### src/rtl/run_ctrl_if.sv
// run_ctrl_if: start/done handshake and core-control signals of the launch sequencer.
interface run_ctrl_if #(parameter int CNT_W = 16);
    logic             start;
    logic             halt;
    logic             pc_rst;
    logic             run_en;
    logic             done;
    logic             timeout;
    logic [CNT_W-1:0] cycle_cnt;
    modport master (output start, halt, input pc_rst, run_en, done, timeout, cycle_cnt);
    modport slave  (input start, halt, output pc_rst, run_en, done, timeout, cycle_cnt);
endinterface

### src/rtl/run_ctrl.sv
// run_ctrl: program-launch sequencer; holds the core idle until start falls,
// runs it until halt or watchdog expiry, and reports the run's cycle count.
module run_ctrl #(
    parameter int CNT_W      = 16,
    parameter int MAX_CYCLES = 60000
) (
    input  logic         clk,
    input  logic         rst_n,
    run_ctrl_if.slave    bus
);
    typedef enum logic [2:0] {IDLE, ARMED, RUN, DONE, TMO} state_t;
    state_t           state_q, state_d;
    logic             start_q;
    logic [CNT_W-1:0] cnt_q, cnt_d;
    logic             pc_rst_q, run_en_q, done_q, tmo_q;
    always_comb begin
        state_d = IDLE;
        cnt_d   = cnt_q;
        case (state_q)
            IDLE:  state_d = bus.start ? ARMED : IDLE;
            ARMED: begin
                state_d = (start_q && !bus.start) ? RUN : ARMED;
                cnt_d   = (start_q && !bus.start) ? '0 : cnt_q;
            end
            RUN: begin
                cnt_d   = cnt_q + CNT_W'(1);
                state_d = bus.halt ? DONE : (cnt_q == CNT_W'(MAX_CYCLES - 1)) ? TMO : RUN;
            end
            DONE, TMO: state_d = bus.start ? ARMED : state_q;
            default:   state_d = IDLE;
        endcase
    end
    // Outputs are decoded from the next state so they are themselves registers.
    always_ff @(posedge clk or negedge rst_n) begin
        if (!rst_n) begin
            state_q  <= IDLE;
            start_q  <= 1'b0;
            cnt_q    <= '0;
            pc_rst_q <= 1'b1;
            run_en_q <= 1'b0;
            done_q   <= 1'b0;
            tmo_q    <= 1'b0;
        end else begin
            state_q  <= state_d;
            start_q  <= bus.start;
            cnt_q    <= cnt_d;
            pc_rst_q <= (state_d == IDLE) || (state_d == ARMED);
            run_en_q <= state_d == RUN;
            done_q   <= (state_d == DONE) || (state_d == TMO);
            tmo_q    <= state_d == TMO;
        end
    end
    assign bus.pc_rst    = pc_rst_q;
    assign bus.run_en    = run_en_q;
    assign bus.done      = done_q;
    assign bus.timeout   = tmo_q;
    assign bus.cycle_cnt = cnt_q;
endmodule

### src/flat_wrapper.sv
// flat-port wrapper written by rule: the top's interface ports become plain ports
module run_ctrl_flat 
#(
    parameter int CNT_W      = 16,
    parameter int MAX_CYCLES = 60000
)
  (clk, rst_n, bus_start, bus_halt, bus_pc_rst, bus_run_en, bus_done, bus_timeout, bus_cycle_cnt);
  run_ctrl_if #(.CNT_W(CNT_W)) bus_i ();
  input  logic clk;
  input  logic rst_n;
  input wire logic [$bits(bus_i.start)-1:0] bus_start;
  input wire logic [$bits(bus_i.halt)-1:0] bus_halt;
  output wire logic [$bits(bus_i.pc_rst)-1:0] bus_pc_rst;
  output wire logic [$bits(bus_i.run_en)-1:0] bus_run_en;
  output wire logic [$bits(bus_i.done)-1:0] bus_done;
  output wire logic [$bits(bus_i.timeout)-1:0] bus_timeout;
  output wire logic [$bits(bus_i.cycle_cnt)-1:0] bus_cycle_cnt;
  assign bus_i.start = bus_start;
  assign bus_i.halt = bus_halt;
  assign bus_pc_rst = bus_i.pc_rst;
  assign bus_run_en = bus_i.run_en;
  assign bus_done = bus_i.done;
  assign bus_timeout = bus_i.timeout;
  assign bus_cycle_cnt = bus_i.cycle_cnt;
  run_ctrl #(.CNT_W(CNT_W), .MAX_CYCLES(MAX_CYCLES)) u_core (.clk(clk), .rst_n(rst_n), .bus(bus_i));
endmodule
### config.mk
export PLATFORM = asap7
export DESIGN_NAME = run_ctrl_flat
export DESIGN_NICKNAME = d
export VERILOG_FILES = /design/src/rtl/run_ctrl_if.sv /design/src/rtl/run_ctrl.sv /design/src/flat_wrapper.sv
export SDC_FILE = /design/constraint.sdc
export NUM_CORES = 1
export LEC_CHECK = 0
export BUFFER_PORTS_ARGS = -buffer_cell BUFx2_ASAP7_75t_R
export CORE_ASPECT_RATIO = 1.4
export CORE_UTILIZATION = 40
export CORNER = BC
export CTS_BUF_LIST = BUFx4_ASAP7_75t_R BUFx8_ASAP7_75t_R
export CTS_CLUSTER_SIZE = 12
export DETAILED_ROUTE_END_ITERATION = 7
export GPL_TIMING_DRIVEN = 1
export PLACE_DENSITY = 0.59
export SLEW_MARGIN = 20
export SYNTH_ARGS = -nofsm -noshare
export SYNTH_HDL_FRONTEND = slang
export SYNTH_SLANG_ARGS = --single-unit
### constraint.sdc
# times in ps, capacitances in fF
create_clock -name clk -period 205 [get_ports clk]
set_input_delay 20.5 -clock clk [delete_from_list [all_inputs] [get_ports clk]]
set_output_delay 20.5 -clock clk [all_outputs]
set_load 2 [all_outputs]
==> results of run 1 <==
registers in the layout (all words and copies together), names as in the netlist:
register / cells
u_core.bus.cycle_cnt: 16
u_core.bus.done: 1
u_core.bus.pc_rst: 1
u_core.bus.run_en: 1
u_core.start_q: 1
u_core.state_q: 3
cells in the final DEF, fill, tap and decap left out:
cell type / n
OR2x4: 1
INVx2: 2
BUFx3: 15
AND3x1: 7
BUFx2: 26
AO211x2: 1
AND5x1: 3
NOR3x1: 1
DFFASRHQNx1: 23
OR3x1: 5
BUFx4: 3
AO32x1: 1
OA211x2: 8
OR5x1: 7
INVx1: 27
AND2x2: 5
AO31x2: 1
NOR2x1: 9
NAND3x1: 1
AOI21x1: 1
OR4x1: 2
OR2x2: 3
AOI211x1: 1
OAI21x1: 1
OR4x2: 2
AND4x2: 1
AO21x2: 4
OA21x2: 3
AO21x1: 12
AND4x1: 4
TIEHIx1: 23
NAND2x1: 5
per-layer routing:
| metal | up-vias | wire [um] |
|---|---|---|
| M1 | 612 | - |
| M2 | 853 | 140 |
| M3 | 77 | 231 |
| M4 | 12 | 34 |
| M5 | 0 | 11 |
| M6 | 0 | 0 |
| M7 | - | 0 |
final timing paths:
| path | start | endpoint | cells after the start |
|---|---|---|---|
| worst max register to register | u_core.state_q[0]$_DFF_PN0_ | u_core.bus.cycle_cnt[13]$_DFFE_PN0P_ | 3 |
| worst max-delay path | u_core.state_q[0]$_DFF_PN0_ | u_core.bus.cycle_cnt[13]$_DFFE_PN0P_ | 3 |
| min in group clk | bus_start | u_core.start_q$_DFF_PN0_ | 3 |
| worst min register to register | u_core.bus.cycle_cnt[15]$_DFFE_PN0P_ | u_core.bus.cycle_cnt[15]$_DFFE_PN0P_ | 1 |
| max in group asynchronous | rst_n | u_core.bus.pc_rst$_DFF_PN1_ | 2 |
| worst min-delay path | rst_n | u_core.bus.run_en$_DFF_PN0_ | 2 |
cells by family (layout without fill, tap and decap cells):
| logic type | count (synthesis) | after routing |
|---|---|---|
| AOI/OAI and AO/OA | 33 | 33 |
| buffers and inverters | 36 | 73 |
| DFF | 23 | 23 |
| other | 1 | 23 |
| and+or+nand+nor | 56 | 56 |
cell type report:
class / count / area share, %
flip-flops and latches: 23 / 34.17
repair buffers: 41 / 12.57
tie cells: 23 / 3.943
multi-input cells: 89 / 36.17
inverters: 28 / 4.857
clock inverters: 1 / 0.2286
clock buffers: 3 / 1.200
well taps: 60 / 6.857
report_power, final:
part	switching [mW]	internal, mW	leakage [nW]
logic	0.0713	0.0642	10.4
clock network	0.0528	0.0370	0.261
registers	0.0106	0.132	2.41
repair_timing:
item,in CTS,in global routing
hold buffers,3,0
resized for setup,0,0
endpoints found under the hold margin,23,0
critical path, stage by stage, from the launching register on:
cell and delay (ps):
DFFASRHQNx1 62, OR5x1 64, OA211x2 44, AO21x2 18
through the flow:
step | instance area [um2] | util (%)
final | 25.52 | 53.03
after floorplan | 20.97 | -
after detailed placement | 24.93 | 51.82
after global routing | 25.52 | 53.03
after CTS | 25.52 | 53.03
after global placement | 24.93 | 51.82
==> impl_metrics.env, run 1 <==
export IMPL_ant_nets=0
export IMPL_worstMarginPinSlew_ps=75.78
export IMPL_grt_use_m2_pct=12.41
export IMPL_synth_simple_area_share_pct=27.70
export IMPL_wl_um=416
export IMPL_synth_area_top_cells="DFFASRHQNx1, INVx1, AO21x1"
export IMPL_finalSetupViolCount=0
export IMPL_synth_seq_area_share_pct=43.59
export IMPL_fin_ws_ps=11.48
export IMPL_final_fill_count=292
export IMPL_fin_skew_ps=3.063
export IMPL_status="finished, final reports clean"
export IMPL_slew_violations=0
export IMPL_fin_crit_sh_pct=94.40
export IMPL_fp_dieH_um=10.37
export IMPL_pre_cts_ws_ps=15.57
export IMPL_synth_common_cells="INVx1, DFFASRHQNx1, AO21x1"
export IMPL_rsz0062_at_grt="false"
export IMPL_leakagePower_nw=13.12
export IMPL_synth_warnings=1
export IMPL_nets=213
export IMPL_power_density_mw_per_mm2=14430
export IMPL_endpoint_kind="flip-flop"
export IMPL_drt_pass1_iterations=2
export IMPL_min_period_ps=193.5
export IMPL_post_drt_wl_per_cell_um=1.552
export IMPL_path_clk_slew_ps=21
export IMPL_stdcell_count=268
export IMPL_hpwl_um=331.2
export IMPL_area_growth_pct=27.55
export IMPL_grt_pass1_wl_um=667
export IMPL_regToRegSetupSlack_ps=11
export IMPL_yosysMostFrequentCell="INVx1"
export IMPL_cts_buffer_depth=2
export IMPL_postSynthAreaPerCell_um2=0.1343
export IMPL_worstSetupPathType="reg2reg"
export IMPL_ys_seq_elements=23
export IMPL_synth_compound_area_share_pct=18.44
export IMPL_cts_tree="built"
export IMPL_syn_area_um2=20.00
export IMPL_seq_area_um2=8.719
export IMPL_synth_top_area_cell="DFFASRHQNx1"
export IMPL_slew_headroom_pct=76.32
export IMPL_portBuffers=23
export IMPL_holdWs_ps=0.08698
export IMPL_yosys_area_share_adder_pct=0
export IMPL_clock_sinks=23
export IMPL_ir_drop_mv=3.038
export IMPL_worstPathArrival_ps=231
export IMPL_drive_gt1_share_pct=36.06
export IMPL_cts_made_buffers=3
export IMPL_synth_cell_type_count=32
export IMPL_fmax_mhz=5167
export IMPL_globalRouteTotalUtil_pct=6.435
export IMPL_core_area_um2=48.11
export IMPL_die_area_um2=82.68
export IMPL_crit_required_ps=243
export IMPL_die_w_um=7.976
export IMPL_num_rows=30
export IMPL_multiInputGateArea_um2=9.229
export IMPL_gp_congestion=0.4979
export IMPL_hp_class="in2async"
export IMPL_overflow=0
export IMPL_total_power_mw=0.3681
export IMPL_clockRootBuffer="BUFx4"
export IMPL_path_max_fanout=14
export IMPL_critPathLaunchType="flip-flop"
export IMPL_placed_cells=261
export IMPL_gr_usage_m3_pct=14.61
export IMPL_synth_comb_area_leader="simple AND/OR/NAND/NOR gates"
export IMPL_antennaDiodeCount=0
export IMPL_finalHoldViolCount=0
export IMPL_drt_initial_drc_count=29
export IMPL_postCtsSetupBuffers=0
export IMPL_start_util_pct=41.58
export IMPL_grt_pass1_vias=1539
export IMPL_drc=0
export IMPL_use_m4_pct=1.897
export IMPL_synthXorXnorAreaFrac_pct=0
export IMPL_io_pins=24
export IMPL_grt_max_degree=24
export IMPL_synth_main_ff_cell="DFFASRHQNx1"
export IMPL_clk_latency_ps=41
export IMPL_globalRoute_busiestLayer="M3"
export IMPL_tns_ps=0
export IMPL_drv_cap=0
export IMPL_netlist_instances=149
export IMPL_ctsHtreeMaxLevel=1
export IMPL_synth_top_area_share_pct=43.59
export IMPL_viasPerCell=5.799
export IMPL_num_vias=1554
export IMPL_synth_async_reset_ratio_pct=100.0
Power figures use the tool's default switching activity.
==> run 2: changes to the inputs <==
--- a/config.mk
+++ b/config.mk
@@ -7,6 +7,7 @@
 export LEC_CHECK = 0
 export BUFFER_PORTS_ARGS = -buffer_cell BUFx2_ASAP7_75t_R
 export CORE_ASPECT_RATIO = 1.4
+export CORE_MARGIN = 1
 export CORE_UTILIZATION = 40
 export CORNER = BC
 export CTS_BUF_LIST = BUFx4_ASAP7_75t_R BUFx8_ASAP7_75t_R
==> constraint.sdc (replaced) <==
# times in ps, capacitances in fF
create_clock -name clk -period 250 [get_ports clk]
set_input_delay 25 -clock clk [delete_from_list [all_inputs] [get_ports clk]]
set_output_delay 25 -clock clk [all_outputs]
set_load 2 [all_outputs]
==> run 2 against run 1 <==
  * Routed wire length shrank 3.6%
  * Total power shrank 22%
  * Cell area decreased by 4.5%
  * Critical path depth rose by 1
  * Global-route usage shrank 0.075 points
  * Count of clock-buffer cells in the layout is the same
  * Clock skew decreased by 1.0 ps
  * Largest cell class unchanged
  * Largest power group unchanged
==> impl_metrics.env, run 2 (same netlist as run 1, synthesis figures left out) <==
export IMPL_status="finished, final reports clean"
export IMPL_fp_dieH_um=10.37
export IMPL_intPower_mw=0.1795
export IMPL_path_max_fanout=8
export IMPL_post_drt_wl_per_cell_um=1.573
export IMPL_finalHoldViolCount=0
export IMPL_power_density_mw_per_mm2=11790
export IMPL_finalSetupViolCount=0
export IMPL_drive_gt1_share_pct=31.79
export IMPL_postCtsSetupBuffers=0
export IMPL_portBuffers=23
export IMPL_final_area_um2=24.38
export IMPL_drc=0
export IMPL_grt_pass1_vias=1506
export IMPL_slowest_stage="DFFASRHQNx1"
export IMPL_clockRootBuffer="BUFx4"
export IMPL_pre_cts_ws_ps=42.34
export IMPL_clk_latency_ps=40
export IMPL_cts_tree="built"
export IMPL_core_area_um2=48.11
export IMPL_p_sw_mw=0.1080
export IMPL_gp_congestion=0.4978
export IMPL_grt_pass1_wl_um=674
export IMPL_tns_ps=0
export IMPL_area_growth_pct=21.86
export IMPL_ctsHtreeMaxLevel=1
export IMPL_endpoint_kind="flip-flop"
export IMPL_die_area_um2=82.68
export IMPL_path_clk_slew_ps=19
export IMPL_die_w_um=7.976
export IMPL_fin_ws_ps=39.22
export IMPL_clock_sinks=23
export IMPL_largest_reg_flops=16
export IMPL_critPathLaunchType="flip-flop"
export IMPL_slew_headroom_pct=76.16
export IMPL_fin_crit_sh_pct=84.31
export IMPL_fin_util_pct=50.67
export IMPL_ant_nets=0
export IMPL_comb_power_share_pct=30.0
export IMPL_nets=200
export IMPL_slew_violations=0
export IMPL_viasPerCell=5.961
export IMPL_leakagePower_nw=11.42
export IMPL_drt_pass1_iterations=3
export IMPL_ir_drop_mv=2.404
export IMPL_globalRoute_busiestLayer="M3"
export IMPL_grt_max_degree=24
export IMPL_use_m4_pct=2.266
export IMPL_worstMarginPinSlew_ps=76.29
export IMPL_hp_class="in2async"
export IMPL_drt_initial_drc_count=73
export IMPL_grt_use_m2_pct=13.15
export IMPL_rsz0062_at_grt="false"
export IMPL_final_cell_mix="INVx1, BUFx2, DFFASRHQNx1, TIEHIx1, AO21x1"
export IMPL_hold_buffers=3
export IMPL_cts_buffer_depth=2
export IMPL_crit_chain="OR4x2 -> OR5x1 -> OA211x2 -> AO21x2"
export IMPL_power_frac_seq_pct=44.3
export IMPL_drv_cap=0
export IMPL_cts_made_buffers=3
export IMPL_crit_required_ps=287
export IMPL_start_util_pct=41.58
export IMPL_min_period_ps=210.8
export IMPL_ctsResizeCount=0
export IMPL_sw_frac_of_total_pct=37.57
export IMPL_num_vias=1520
export IMPL_wl_um=401
export IMPL_gr_usage_m3_pct=13.63
export IMPL_io_pins=24
export IMPL_mostFrequentLayoutCell="INVx1"
export IMPL_crit_path_max_incr_delay_ps=58
export IMPL_globalRouteTotalUtil_pct=6.359
export IMPL_worstSetupPathType="reg2reg"
export IMPL_overflow=0
export IMPL_holdWs_ps=5.578
export IMPL_p_clk_share_pct=25.7
export IMPL_fin_skew_ps=2.023
export IMPL_num_rows=30
export IMPL_hpwl_um=307.6
export IMPL_worstPathArrival_ps=248
export IMPL_fmax_mhz=4744
export IMPL_antennaDiodeCount=0
export IMPL_dpl_cell_area_um2=23.79
==> run 2: per-stage QoR <==
step / power (mW) / cells
after detailed placement: 0.2157 / 248
after floorplan: 0.1961 / 171
after global routing: 0.2989 / 255
after CTS: 0.2898 / 255
after global placement: 0.2141 / 248
final: 0.2875 / 255
==> run 2: power groups by stage <==
stage	registers [mW]	clock network [mW]	logic, mW
floorplan	0.126	0	0.0697
global placement	0.130	0	0.0842
detailed placement	0.131	0	0.0851
CTS	0.128	0.0759	0.0863
global route	0.128	0.0794	0.0910
finish	0.127	0.0739	0.0862
==> run 2: path summary, 6_finish.rpt <==
kind                                                       from                              endpoint  slack [ps]  depth (start not counted)
setup / recovery            u_core.bus.cycle_cnt[2]$_DFFE_PN0P_  u_core.bus.cycle_cnt[13]$_DFFE_PN0P_          39                          4
hold / removal                                            rst_n           u_core.bus.run_en$_DFF_PN0_           6                          2
setup reg to reg            u_core.bus.cycle_cnt[2]$_DFFE_PN0P_  u_core.bus.cycle_cnt[13]$_DFFE_PN0P_          39                          4
hold reg to reg            u_core.bus.cycle_cnt[15]$_DFFE_PN0P_  u_core.bus.cycle_cnt[15]$_DFFE_PN0P_          48                          1
max in group asynchronous                                 rst_n           u_core.bus.pc_rst$_DFF_PN1_         209                          2
min in group clk                                      bus_start              u_core.start_q$_DFF_PN0_          10                          3
==> run 2: area by class of cell <==
class / count / area, um2
clock buffer: 3 / 0.3062
clock inverter: 1 / 0.05832
fill: 281 / 23.74
inverter: 28 / 1.239
multi-input combinational: 89 / 9.229
sequential: 23 / 8.719
tap: 60 / 1.750
tie: 23 / 1.006
timing repair buffer: 28 / 2.070
==> run 2: metal layers <==
metal	part of all wire, %	routed length [um]
M4	9.0	36
M6	0	0
M7	0	0
M2	34	138
M3	54	216
M5	2.2	9
==> run 2: critical path, delay by kind of cell, from the launching register on <==
kind	cells	cell delay [ps]
AND/OR/NAND/NOR	2	98
flip-flops	1	58
AO/OA/AOI/OAI	2	50
==> run 3: changes to the inputs <==
--- a/config.mk
+++ b/config.mk
@@ -5,6 +5,7 @@
 export SDC_FILE = /design/constraint.sdc
 export NUM_CORES = 1
 export LEC_CHECK = 0
+export ABC_AREA = 1
 export BUFFER_PORTS_ARGS = -buffer_cell BUFx2_ASAP7_75t_R
 export CORE_ASPECT_RATIO = 1.4
 export CORE_MARGIN = 1
==> constraint.sdc (replaced) <==
# times in ps, capacitances in fF
create_clock -name clk -period 220 [get_ports clk]
set_input_delay 22 -clock clk [delete_from_list [all_inputs] [get_ports clk]]
set_output_delay 22 -clock clk [all_outputs]
set_load 2 [all_outputs]
==> run 3 against run 2 <==
  * Utilization is 0.10 points lower
  * Largest cell class unchanged
  * Critical path type unchanged
  * Via count is 4.1% lower
  * Sequential cell count stayed put
==> impl_metrics.env, run 3 <==
export IMPL_status="finished, final reports clean"
export IMPL_portBuffers=23
export IMPL_postSynthAreaPerCell_um2=0.1382
export IMPL_fp_dieH_um=10.85
export IMPL_viasPerCell=5.241
export IMPL_hp_class="in2async"
export IMPL_cts_made_buffers=3
export IMPL_worstMarginPinSlew_ps=77.90
export IMPL_drv_cap=0
export IMPL_netlist_instances=162
export IMPL_syn_area_um2=22.40
export IMPL_power_density_mw_per_mm2=18500
export IMPL_synth_cell_type_count=31
export IMPL_ant_nets=0
export IMPL_endpoint_kind="flip-flop"
export IMPL_synth_comb_area_leader="simple AND/OR/NAND/NOR gates"
export IMPL_drt_pass1_iterations=2
export IMPL_num_vias=1457
export IMPL_rr_endpoint="u_core.bus.cycle_cnt[14]$_DFFE_PN0P_"
export IMPL_critPathLaunchType="flip-flop"
export IMPL_area_growth_pct=22.20
export IMPL_core_area_um2=54.12
export IMPL_synth_seq_area_share_pct=38.93
export IMPL_dr_wl_m3_um=221
export IMPL_cpMostUsedCell="NAND2x2"
export IMPL_post_drt_wl_per_cell_um=1.464
export IMPL_path_clk_slew_ps=19
export IMPL_wl_m4_um=29
export IMPL_rr_startpoint="u_core.state_q[0]$_DFF_PN0_"
export IMPL_path_max_fanout=9
export IMPL_holdWs_ps=1.192
export IMPL_total_power_mw=0.5062
export IMPL_leakagePower_nw=12.61
export IMPL_nets=219
export IMPL_worst_r2r_path_depth=6
export IMPL_slew_violations=0
export IMPL_synth_top_area_cell="DFFASRHQNx1"
export IMPL_dpl_cell_area_um2=26.74
export IMPL_fin_util_pct=50.57
export IMPL_num_rows=32
export IMPL_min_period_ps=192.9
export IMPL_crit_chain="NAND3x2 -> INVx4 -> NAND2x2 -> NOR2x2 -> AO21x2 -> NAND2x2"
export IMPL_slowest_stage="DFFASRHQNx1"
export IMPL_hpwl_um=335.5
export IMPL_cts_tree="built"
export IMPL_grt_max_degree=24
export IMPL_rsz0062_at_grt="false"
export IMPL_worstPathArrival_ps=220
export IMPL_synth_compound_area_share_pct=14.19
export IMPL_tns_ps=0
export IMPL_synth_main_ff_cell="DFFASRHQNx1"
export IMPL_grt_pass1_wl_um=684
export IMPL_synthXorXnorAreaFrac_pct=1.432
export IMPL_synth_top_area_share_pct=38.93
export IMPL_yosysMostFrequentCell="INVx1"
export IMPL_grt_pass1_vias=1484
export IMPL_synth_simple_area_share_pct=36.46
export IMPL_wl_um=407
export IMPL_worstSetupPathType="reg2reg"
export IMPL_drive_gt1_share_pct=29.44
export IMPL_io_pins=24
export IMPL_synth_async_reset_ratio_pct=100.0
export IMPL_critPathBufInv=1
export IMPL_fin_ws_ps=27.06
export IMPL_synth_warnings=1
export IMPL_mostFrequentLayoutCell="INVx1"
export IMPL_clockRootBuffer="BUFx4"
export IMPL_regToRegSetupSlack_ps=27
export IMPL_slew_headroom_pct=75.66
export IMPL_antennaDiodeCount=0
export IMPL_cts_buffer_depth=2
export IMPL_final_cell_mix="INVx1, BUFx2, NOR2x1, DFFASRHQNx1, TIEHIx1"
export IMPL_pre_cts_ws_ps=32.48
export IMPL_finalSetupViolCount=0
export IMPL_ctsResizeCount=0
export IMPL_drt_initial_drc_count=21
export IMPL_stdcell_count=278
export IMPL_fmax_mhz=5183
export IMPL_ir_drop_mv=3.082
export IMPL_ctsHtreeMaxLevel=1
export IMPL_fin_skew_ps=2.459
export IMPL_ys_seq_elements=23
export IMPL_cp_top_family="simple AND/OR/NAND/NOR gates"
export IMPL_gp_congestion=0.5065
export IMPL_die_w_um=8.323
export IMPL_synth_common_cells="INVx1, NOR2x1, DFFASRHQNx1"
export IMPL_finalHoldViolCount=0
export IMPL_overflow=0
export IMPL_largest_reg_flops=16
export IMPL_wl_m2_um=142
export IMPL_placed_cells=271
export IMPL_synth_area_top_cells="DFFASRHQNx1, NOR2x1, INVx1"
export IMPL_die_area_um2=90.32
export IMPL_crit_required_ps=247
export IMPL_fin_crit_sh_pct=87.70
export IMPL_crit_path_max_incr_delay_ps=60
export IMPL_globalRouteTotalUtil_pct=5.920
export IMPL_drc=0
export IMPL_start_util_pct=41.38
export IMPL_clk_latency_ps=40
export IMPL_yosys_area_share_adder_pct=0
export IMPL_clock_sinks=23
export IMPL_final_area_um2=27.37
==> run 3: cell types whose count changed in the layout (fill, tap and decap cells not counted), sizes merged, moves of 4 or more <==
| cell | delta |
|---|---|
| NOR3 | +4 |
| AO21 | -10 |
| OA211 | -7 |
| INV | +4 |
| OAI21 | +8 |
| AND3 | -5 |
| OR5 | -7 |
| OR3 | -5 |
| NAND2 | +17 |
| NOR2 | +21 |
| AND4 | -4 |
| AOI21 | +4 |
| NAND3 | +5 |
==> run 3: worst max-delay path by stage <==
| stage | start | cells past startpoint | endpoint |
|---|---|---|---|
| 6_report | u_core.state_q[0]$_DFF_PN0_ | 6 | u_core.bus.cycle_cnt[14]$_DFFE_PN0P_ |
| 5_1_grt | u_core.state_q[0]$_DFF_PN0_ | 6 | u_core.bus.cycle_cnt[14]$_DFFE_PN0P_ |
| 4_1_cts | u_core.state_q[0]$_DFF_PN0_ | 6 | u_core.bus.cycle_cnt[14]$_DFFE_PN0P_ |
| 2_1_floorplan | u_core.state_q[0]$_DFF_PN0_ | 6 | u_core.bus.cycle_cnt[14]$_DFFE_PN0P_ |
| 3_5_place_dp | u_core.state_q[0]$_DFF_PN0_ | 6 | u_core.bus.cycle_cnt[14]$_DFFE_PN0P_ |
| 3_3_place_gp | u_core.state_q[0]$_DFF_PN0_ | 6 | u_core.bus.cycle_cnt[14]$_DFFE_PN0P_ |
==> run 3: per-layer routing <==
metal | vias to the layer above | GRT usage (%) | part of all wire (%)
M7 | - | 0 | 0
M6 | 0 | 0 | 0
M5 | 0 | 1.991 | 3.2
M4 | 15 | 1.911 | 7.1
M3 | 53 | 12.95 | 54
M2 | 809 | 11.79 | 35
M1 | 580 | - | -
==> run 3: area by class of cell <==
class	instances	area (um2)
multi-input combinational	102	11.66
inverter	33	1.545
fill	293	26.75
tie	23	1.006
timing repair buffer	29	2.158
sequential	23	8.719
clock buffer	4	0.4082
tap	64	1.866
==> run 3: power breakdown <==
group          leakage, nW  switching (mW)  internal, mW
Combinational         9.91           0.143        0.0875
Clock                0.304          0.0507        0.0437
Sequential            2.40          0.0301         0.151
Total                 12.6           0.224         0.282
==> run 3: repair_timing <==
item                                    4_1_cts  5_1_grt
setup buffers                                 0        0
hold buffers                                  3        0
endpoints found under the hold margin        23        0
endpoints found under the setup margin        0        0
==> run 3: kinds of logic after synthesis <==
kind of cell | Yosys count
xor gates and xnor gates | 2
buffers and inverters | 36
AOI/OAI and AO/OA | 28
other | 1
DFF | 23
and+or+nand+nor | 72
==> run 3: worst register-to-register path, stage delays in order, from the launching register on <==
cell and delay (ps):
DFFASRHQNx1 60, NAND3x2 33, INVx4 19, NAND2x2 20
NOR2x2 16, AO21x2 25, NAND2x2 7
